<file path="src/rtl/pwm_capture.sv">
// pwm_capture: measures an asynchronous PWM input and reports the period, the high time
// and an 8-bit duty value floor(high_time*256/period), using a sequential restoring divider.
//
// Optional feature macro: PWM_CAPTURE_TIMEOUT_EN
//   Defined     : an input stuck for TIMEOUT cycles reports duty 255/0, sets stuck_hi_o/stuck_lo_o
//                 and returns the FSM to idle.
//   Not defined : no timeout; the counter saturates and the FSM waits for the next edge.
//                 stuck_hi_o/stuck_lo_o are tied to 0 and TIMEOUT is ignored.
//
// Ports:
//   clk          system clock
//   rst          asynchronous active-high reset
//   en_i         capture enable; low forces idle and aborts a divide, outputs hold
//   pwm_in_i     asynchronous PWM input
//   duty_o       floor(high_time*256/period); 255 stuck high, 0 stuck low
//   period_o     last measured period in clk cycles
//   high_time_o  last measured high time in clk cycles
//   valid_o      one-cycle pulse when duty/period/high_time update
//   stuck_hi_o   input held high for TIMEOUT cycles
//   stuck_lo_o   input held low for TIMEOUT cycles
//   overrun_o    one-cycle pulse when a period shorter than 10 cycles is dropped
module pwm_capture #(
    parameter int unsigned CNT_W   = 16,
    parameter int unsigned TIMEOUT = 50000
) (
    input  logic             clk,
    input  logic             rst,
    input  logic             en_i,
    input  logic             pwm_in_i,
    output logic [7:0]       duty_o,
    output logic [CNT_W-1:0] period_o,
    output logic [CNT_W-1:0] high_time_o,
    output logic             valid_o,
    output logic             stuck_hi_o,
    output logic             stuck_lo_o,
    output logic             overrun_o
);

    localparam logic [1:0] StIdle = 2'd0;
    localparam logic [1:0] StHigh = 2'd1;
    localparam logic [1:0] StLow  = 2'd2;

    localparam logic [CNT_W-1:0] CntMax    = '1;
    localparam logic [CNT_W-1:0] MinPeriod = CNT_W'(10);

    // Input synchronizer and edge detect
    logic s1_q, s2_q, s3_q;
    logic rise, fall;

    always_ff @(posedge clk or posedge rst) begin
        if (rst) begin
            s1_q <= 1'b0;
            s2_q <= 1'b0;
            s3_q <= 1'b0;
        end else begin
            s1_q <= pwm_in_i;
            s2_q <= s1_q;
            s3_q <= s2_q;
        end
    end

    assign rise = s2_q & ~s3_q;
    assign fall = ~s2_q & s3_q;

    logic [1:0]       state_q, state_d;
    logic [CNT_W-1:0] cnt_q, cnt_d, cnt_inc;
    logic [CNT_W-1:0] hi_lat_q, hi_lat_d;

    logic             div_busy_q, div_busy_d;
    logic [2:0]       div_step_q, div_step_d;
    logic [CNT_W:0]   div_rem_q, div_rem_d;
    logic [7:0]       div_quo_q, div_quo_d;
    logic [CNT_W-1:0] div_per_q, div_per_d;
    logic [CNT_W-1:0] div_hi_q, div_hi_d;
    logic             div_sat_q, div_sat_d;

    logic [7:0]       duty_q, duty_d;
    logic [CNT_W-1:0] period_q, period_d;
    logic [CNT_W-1:0] high_q, high_d;
    logic             valid_q, valid_d;
    logic             overrun_q, overrun_d;

    // One restoring-division step
    logic [CNT_W:0]   rem_sh, rem_nx;
    logic             rem_ge;
    logic [7:0]       quo_nx;

`ifdef PWM_CAPTURE_TIMEOUT_EN
    localparam logic [CNT_W-1:0] TimeoutVal = CNT_W'(TIMEOUT);
    logic stuck_hi_q, stuck_lo_q;
    logic stuck_hi_set, stuck_lo_set, div_done;
`endif

    // rem never exceeds div_per, so dropping its MSB before the shift loses nothing
    assign rem_sh  = {div_rem_q[CNT_W-1:0], 1'b0};
    assign rem_ge  = rem_sh >= {1'b0, div_per_q};
    assign rem_nx  = rem_ge ? (rem_sh - {1'b0, div_per_q}) : rem_sh;
    assign quo_nx  = {div_quo_q[6:0], rem_ge};
    assign cnt_inc = (cnt_q == CntMax) ? cnt_q : cnt_q + 1'b1;

    always_comb begin
        state_d    = state_q;
        cnt_d      = cnt_q;
        hi_lat_d   = hi_lat_q;
        div_busy_d = div_busy_q;
        div_step_d = div_step_q;
        div_rem_d  = div_rem_q;
        div_quo_d  = div_quo_q;
        div_per_d  = div_per_q;
        div_hi_d   = div_hi_q;
        div_sat_d  = div_sat_q;
        duty_d     = duty_q;
        period_d   = period_q;
        high_d     = high_q;
        valid_d    = 1'b0;
        overrun_d  = 1'b0;
`ifdef PWM_CAPTURE_TIMEOUT_EN
        stuck_hi_set = 1'b0;
        stuck_lo_set = 1'b0;
        div_done     = 1'b0;
`endif
        if (!en_i) begin
            state_d    = StIdle;
            cnt_d      = '0;
            div_busy_d = 1'b0;
        end else begin
            if (div_busy_q) begin
                div_rem_d  = rem_nx;
                div_quo_d  = quo_nx;
                div_step_d = div_step_q + 3'd1;
                // Last iteration writes the result directly so valid lands at D+9
                if (div_step_q == 3'd7) begin
                    div_busy_d = 1'b0;
                    duty_d     = div_sat_q ? 8'hFF : quo_nx;
                    period_d   = div_per_q;
                    high_d     = div_hi_q;
                    valid_d    = 1'b1;
`ifdef PWM_CAPTURE_TIMEOUT_EN
                    div_done   = 1'b1;
`endif
                end
            end

            unique case (state_q)
                StIdle: begin
                    cnt_d = '0;
                    if (rise) begin
                        cnt_d   = CNT_W'(1);
                        state_d = StHigh;
                    end
                end
                StHigh: begin
                    cnt_d = cnt_inc;
                    if (fall) begin
                        hi_lat_d = cnt_q;
                        state_d  = StLow;
                    end
`ifdef PWM_CAPTURE_TIMEOUT_EN
                    else if (cnt_q == TimeoutVal) begin
                        // Timeout overrides any divider result finishing this cycle
                        state_d      = StIdle;
                        cnt_d        = '0;
                        div_busy_d   = 1'b0;
                        duty_d       = 8'hFF;
                        period_d     = TimeoutVal;
                        high_d       = TimeoutVal;
                        valid_d      = 1'b1;
                        div_done     = 1'b0;
                        stuck_hi_set = 1'b1;
                    end
`endif
                end
                StLow: begin
                    cnt_d = cnt_inc;
                    if (rise) begin
                        cnt_d   = CNT_W'(1);
                        state_d = StHigh;
                        if (cnt_q < MinPeriod) begin
                            overrun_d = 1'b1;
                        end else begin
                            div_busy_d = 1'b1;
                            div_step_d = 3'd0;
                            div_rem_d  = {1'b0, hi_lat_q};
                            div_quo_d  = 8'd0;
                            div_per_d  = cnt_q;
                            div_hi_d   = hi_lat_q;
                            // Only reachable when both counts saturate
                            div_sat_d  = hi_lat_q >= cnt_q;
                        end
                    end
`ifdef PWM_CAPTURE_TIMEOUT_EN
                    else if (cnt_q == TimeoutVal) begin
                        state_d      = StIdle;
                        cnt_d        = '0;
                        div_busy_d   = 1'b0;
                        duty_d       = 8'h00;
                        period_d     = TimeoutVal;
                        high_d       = '0;
                        valid_d      = 1'b1;
                        div_done     = 1'b0;
                        stuck_lo_set = 1'b1;
                    end
`endif
                end
                default: begin
                    state_d = StIdle;
                    cnt_d   = '0;
                end
            endcase
        end
    end

    always_ff @(posedge clk or posedge rst) begin
        if (rst) begin
            state_q    <= StIdle;
            cnt_q      <= '0;
            hi_lat_q   <= '0;
            div_busy_q <= 1'b0;
            div_step_q <= 3'd0;
            div_rem_q  <= '0;
            div_quo_q  <= 8'd0;
            div_per_q  <= '0;
            div_hi_q   <= '0;
            div_sat_q  <= 1'b0;
            duty_q     <= 8'd0;
            period_q   <= '0;
            high_q     <= '0;
            valid_q    <= 1'b0;
            overrun_q  <= 1'b0;
        end else begin
            state_q    <= state_d;
            cnt_q      <= cnt_d;
            hi_lat_q   <= hi_lat_d;
            div_busy_q <= div_busy_d;
            div_step_q <= div_step_d;
            div_rem_q  <= div_rem_d;
            div_quo_q  <= div_quo_d;
            div_per_q  <= div_per_d;
            div_hi_q   <= div_hi_d;
            div_sat_q  <= div_sat_d;
            duty_q     <= duty_d;
            period_q   <= period_d;
            high_q     <= high_d;
            valid_q    <= valid_d;
            overrun_q  <= overrun_d;
        end
    end

`ifdef PWM_CAPTURE_TIMEOUT_EN
    // Stuck flags set on timeout and clear on the next divider-produced result
    always_ff @(posedge clk or posedge rst) begin
        if (rst) begin
            stuck_hi_q <= 1'b0;
            stuck_lo_q <= 1'b0;
        end else begin
            if (stuck_hi_set) begin
                stuck_hi_q <= 1'b1;
            end else if (div_done) begin
                stuck_hi_q <= 1'b0;
            end
            if (stuck_lo_set) begin
                stuck_lo_q <= 1'b1;
            end else if (div_done) begin
                stuck_lo_q <= 1'b0;
            end
        end
    end

    assign stuck_hi_o = stuck_hi_q;
    assign stuck_lo_o = stuck_lo_q;
`else
    assign stuck_hi_o = 1'b0;
    assign stuck_lo_o = 1'b0;
`endif

    assign duty_o      = duty_q;
    assign period_o    = period_q;
    assign high_time_o = high_q;
    assign valid_o     = valid_q;
    assign overrun_o   = overrun_q;

endmodule
</file>
<file path="config.mk">
export PLATFORM = ihp-sg13g2
export DESIGN_NAME = pwm_capture
export DESIGN_NICKNAME = d
export VERILOG_FILES = /design/src/rtl/pwm_capture.sv
export SDC_FILE = /design/constraint.sdc
export NUM_CORES = 1
export LEC_CHECK = 0
export ABC_AREA = 1
export BUFFER_PORTS_ARGS = -buffer_cell sg13g2_buf_2
export CORE_MARGIN = 24
export CORE_UTILIZATION = 35
export DETAILED_ROUTE_END_ITERATION = 6
export MAX_ROUTING_LAYER = Metal4
export PLACE_DENSITY = 0.58
export SYNTH_ARGS = -nofsm -noshare
export SYNTH_HDL_FRONTEND = slang
export SYNTH_SLANG_ARGS = --single-unit
export TNS_END_PERCENT = 20
</file>
<file path="constraint.sdc">
create_clock -name clk -period 4.25 [get_ports clk]
set_input_delay 0.85 -clock clk [delete_from_list [all_inputs] [get_ports clk]]
set_output_delay 0.85 -clock clk [all_outputs]
set_load 0.01 [all_outputs]
</file>
==> impl_metrics.yaml, run 1 <==
floorplan:
  core_um2: 36200
  start_util_pct: 35.6
  die_w_um: 240
  die_area_um2: 57500
  taps: 0
  die_y_um: 240
  ios: 48
  row_count: 50
sta:
  finalWorstSetupSlack_ps: 2080
  max_freq_ghz: 0.461
  finalHoldViolations: 0
  fin_crit_sh_pct: 51.1
  report.final.slew_viol_count: 0
  drv_fanout: 1
  rsz0062_at_grt: "false"
  holdWs_ps: 190
  period_needed_ps: 2170
  slew_headroom_pct: 84.3
  tightest_slew_ps: 395
  clock_skew_ps: 7.85
  setup-tns-final_ps: 0
  setup_viol: 0
synth:
  synth.distinct_cells: 33
  netlist_instances: 868
  yosys_warnings: 1
  synth_ff_type: "dfrbpq_1"
  ys_ff_latch: 139
  ys_seq_area_share_pct: 52.9
  avgSynthCellArea_um2: 14.8
  synth_area_um2: 12900
drt:
  ant_nets: 0
  drt_pass1_iterations: 4
  via_per_inst: 5.78
  drc: 0
  drtIter0Drc: 247
  vias: 5802
  wire_per_inst_um: 24.6
  drt_wl_total_um: 24600
clocking:
  cts.sinks: 139
  cts_max_level: 5
  cts_resized: 0
  postCtsSetupBuffers: 0
  clk_path_buf_depth: 3
  clk_latency_ps: 370
  clk_pin_slew_ps: 30
  holdBufCountCts: 0
  cts_root_buf: "buf_8"
  cts_tree: "built"
  cts_buffers: 49
global_route:
  grt_pass1_wl_um: 39000
  grt-busiest-layer: "Metal2"
  grt_max_degree: 17
  grt_pass1_vias: 6100
  grt_antenna_before_repair: 0
  use_metal4_pct: 0
  grt_usage_pct: 7.98
  grtUsagemetal3_pct: 9.89
  gr-total-overflow: 0
  gr-usage-metal2_pct: 13.5
placed_design:
  place_area_um2: 13400
  dp_hpwl_um: 19100
  dp_cells: 943
  place_congestion: 0.613
  port_buffers: 45
  pre_cts_slack_ps: 1770
pwr:
  powerDensity_nw_per_um2: 238
  p_leak_nw: 1400
  finalPower_mw: 3.57
  vdd_drop_max_v: 0.00464
worst_setup_path:
  crit_arrival_ps: 2420
  path_cells: "inv_1 > nor2_1 > nor2_1 > nand2_1 > nor3_1 > nor2_1 > o21ai_1 > nand2_1 > nand2_1 > nand2_1 > nand2_1 > nand2_1 > nand2_2 > buf_1 > buf_1 > buf_1 > nand2_1 > nand2_1 > o21ai_1 > nand2_1 > nand2_1"
  startpoint: "div_rem_q[3]$_DFFE_PP0P_"
  worst_setup_path_start_kind: "register"
  r2r-start: "div_rem_q[3]$_DFFE_PP0P_"
  cpPeakStageDelay_ps: 210
  cpMostUsedCell: "nand2_1"
  path_class: "reg2reg"
  critPathCaptureType: "register"
  critPathMaxFanout: 8
  cp.required_ps: 4500
  worst_path_max_delay_cell: "dfrbpq_1"
status:
  status: "complete, but fails checks"
  failed_checks: "fanout limit"
finish:
  fin_nets: 998
  final_cells: 1003
  utilization_pct: 41.4
  layout-drive-gt1-share_pct: 12.3
  layout_common_cells: "nand2_1, dfrbpq_1, inv_1"
  design_area_um2: 15000
  syn_to_final_growth_pct: 16.4
  layout_commonest_cell: "nand2_1"
  antenna_cells: 0
job:
  drv_cap: 0
worst_hold_path:
  min_path_type: "reg2reg"
  min_from: "s1_q$_DFF_PP0_"
-- power by group --
part / internal [mW] / total, mW / switching, mW
combinational: 0.0517 / 0.142 / 0.0897
sequential: 1.80 / 1.83 / 0.0271
clock: 1.12 / 1.59 / 0.471
total: 2.98 / 3.57 / 0.587
-- path summary, 6_finish.rpt --
check,slack (ps),to,cells past startpoint
setup / recovery,2080,div_rem_q[1]$_DFFE_PP0P_,21
hold / removal,190,s2_q$_DFF_PP0_,0
setup reg to reg,2080,div_rem_q[1]$_DFFE_PP0P_,21
hold reg to reg,190,s2_q$_DFF_PP0_,0
max in group asynchronous,2520,period_o[15]$_DFFE_PP0P_,6
min in group asynchronous,820,div_rem_q[1]$_DFFE_PP0P_,2
-- cells by family after synthesis --
logic type,Yosys count,synth area share (%)
multiplexers,5,0.704
flip-flops,139,52.9
other,1,0.0564
buffers and inverters,153,7.71
AND/OR/NAND/NOR,362,21.6
AO/OA/AOI/OAI,179,13.8
XOR/XNOR,29,3.27
-- cells in the mapped netlist, types with 5 or more instances --
cell type    n  share of area [%]
xnor2_1     25                2.8
nand2b_1     6               0.42
a221oi_1     7               0.79
nand2_2      8               0.68
o21ai_1     86                6.1
nor2_1     114                6.4
a22oi_1     31                2.6
nor2_2       6               0.51
and2_1       6               0.42
nor3_1       6               0.42
mux2_1       5               0.70
a21oi_1     44                3.1
buf_1       34                1.9
inv_1      108                4.6
a21oi_2     10                1.1
dfrbpq_1   139                 53
nand2_1    193                 11
nand3_1      6               0.42
nor2b_1      6               0.42
-- sequential cells by signal, indices dropped and copies added, names as in the netlist, 2 cells and up --
register,cells
cnt_q,16
div_hi_q,16
div_per_q,16
div_quo_q,7
div_rem_q,16
div_step_q,3
duty_o,8
hi_lat_q,16
high_time_o,16
period_o,16
state_q,2
-- critical path, delay by kind of cell (launching register included) --
| family | cells | cell delay (ps) |
|---|---|---|
| AOI/OAI and AO/OA | 2 | 210 |
| buffers and inverters | 4 | 580 |
| DFF | 1 | 210 |
| and+or+nand+nor | 15 | 1060 |
-- routing by layer --
| layer | wire length, um | up-vias |
|---|---|---|
| Metal5 | 0 | - |
| Metal4 | 822 | 0 |
| Metal3 | 11500 | 75 |
| Metal2 | 12300 | 2589 |
| Metal1 | - | 3138 |
-- area by class of cell --
cell class / count / area [um^2]
clock buffer: 49 / 1500
multi-input combinational: 575 / 5070
tie: 2 / 14.5
timing repair buffer: 115 / 916
sequential: 139 / 6810
clock inverter: 11 / 59.9
fill: 2268 / 21200
inverter: 112 / 621
Power figures use the tool's default switching activity.
==> run 2, diff against run 1 <==
clock period = 2.27 ns   (was 4.25 ns; I/O delays follow)
==> run 2 against run 1 <==
Effect of this change:
- the flow still finishes with violations (fanout limit)
- flip-flop and latch count unchanged
- fmax increased by 15%
- sequential share of layout area down 0.18 points
- worst hold slack got worse by 14 ps
==> impl_metrics.yaml, run 2 (same netlist as run 1, synthesis figures left out) <==
status:
  status: "complete, but fails checks"
  failed_checks: "fanout limit"
placed_design:
  dp_cells: 948
  port_buffers: 45
  place_congestion: 0.612
  dp_hpwl_um: 19400
drt:
  ant_nets: 0
  drt_wl_total_um: 25100
  drtIter0Drc: 259
  drt_pass1_iterations: 4
  drc: 0
  wire_per_inst_um: 24.9
  via_per_inst: 5.94
  vias: 5983
finish:
  fill_cells: 2238
  final-seq-area_um2: 6810
  multi_input_area_um2: 5070
  utilization_pct: 41.6
  layout_common_cells: "nand2_1, dfrbpq_1, inv_1"
  antenna_cells: 0
  syn_to_final_growth_pct: 16.9
  layout-drive-gt1-share_pct: 12.7
  final_cells: 1008
  fin_nets: 1003
  layout_commonest_cell: "nand2_1"
clocking:
  cts_buffers: 49
  postCtsSetupBuffers: 0
  cts_resized: 0
  cts.sinks: 139
  clk_path_buf_depth: 3
  cts_root_buf: "buf_8"
  cts_tree: "built"
  cts_max_level: 5
  clk_latency_ps: 370
  holdBufCountCts: 0
  clk_pin_slew_ps: 30
sta:
  period_needed_ps: 1890
  fin_crit_sh_pct: 83.1
  setup_viol: 0
  max_freq_ghz: 0.530
  rsz0062_at_grt: "false"
  setup-tns-final_ps: 0
  finalHoldViolations: 0
  drv_fanout: 1
  tightest_slew_ps: 441
  clock_skew_ps: 8.46
  holdWs_ps: 177
  slew_headroom_pct: 82.4
  report.final.slew_viol_count: 0
worst_setup_path:
  crit_cells: 17
  critical_path_buf_inv_count: 3
  cp_top_family: "simple AND/OR/NAND/NOR gates"
  path_class: "reg2reg"
  path_cells: "inv_1 > nor3_2 > nand2_2 > nor2_2 > nand2_2 > nor2_2 > nand2_2 > nor2_2 > nand2_2 > nor2_2 > nand2_2 > nor2_2 > nand2_2 > nor2_2 > inv_4 > buf_1 > a21oi_2"
  rr_worst_depth: 17
  critPathCaptureType: "register"
  cpPeakStageDelay_ps: 200
  crit_arrival_ps: 2120
  critPathMaxFanout: 8
  cp.required_ps: 2510
  worst_setup_path_start_kind: "register"
  worst_path_max_delay_cell: "dfrbpq_1"
global_route:
  gr-total-overflow: 0
  grt_pass1_vias: 6181
  grt_max_degree: 17
  grt_usage_pct: 8.07
  grt_antenna_before_repair: 0
  grt_pass1_wl_um: 39400
worst_hold_path:
  min_path_type: "in2reg"
  min_delay_path_depth: 1
floorplan:
  die_w_um: 240
  die_area_um2: 57500
  taps: 0
  ios: 48
  row_count: 50
  core_um2: 36200
  start_util_pct: 35.6
  die_y_um: 240
job:
  drv_cap: 0
pwr:
  powerDensity_nw_per_um2: 444
  p_leak_nw: 1410
  vdd_drop_max_v: 0.0144
run 2: cell types whose count changed in the layout (fill, tap and decap cells not counted), sizes merged:
cell / before / now
buf: 164 / 169
run 2: worst paths after layout:
kind / endpoint / slack, ps / from
hold / removal: s1_q$_DFF_PP0_ / 180 / pwm_in_i
min in group asynchronous: div_quo_q[5]$_DFFE_PP0P_ / 500 / rst
hold reg to reg: s2_q$_DFF_PP0_ / 190 / s1_q$_DFF_PP0_
setup / recovery: cnt_q[13]$_DFF_PP0_ / 380 / cnt_q[2]$_DFF_PP0_
setup reg to reg: cnt_q[13]$_DFF_PP0_ / 380 / cnt_q[2]$_DFF_PP0_
max in group asynchronous: div_per_q[7]$_DFFE_PP0P_ / 1270 / rst
run 2: power breakdown:
group / internal, mW / switching [mW]
Clock: 2.10 / 0.884
Sequential: 3.37 / 0.0537
Combinational: 0.102 / 0.168
run 2: layout make-up:
type / count / share of cell area, %
sequential: 139 / 45.2
multi-input combinational: 575 / 33.7
clock buffer: 49 / 9.99
timing repair buffer: 120 / 6.47
inverter: 112 / 4.13
clock inverter: 11 / 0.398
tie: 2 / 0.0964
run 2: stage by stage:
step	setup WS [ps]	cell area, um^2	power, mW
2_1_floorplan	396	12900	3.65
3_3_place_gp	484	13500	3.72
3_5_place_dp	389	13500	3.72
4_1_cts	362	15100	6.72
5_1_grt	197	15100	6.89
6_report	384	15100	6.68
run 2: per-layer routing:
layer	GRT usage [%]	part of all wire [%]	wire length (um)	up-vias
Metal2	14.4	53	13300	2754
Metal4	0	2.1	516	0
Metal1	-	-	-	3155
Metal3	9.46	45	11300	74
Metal5	-	0	0	-
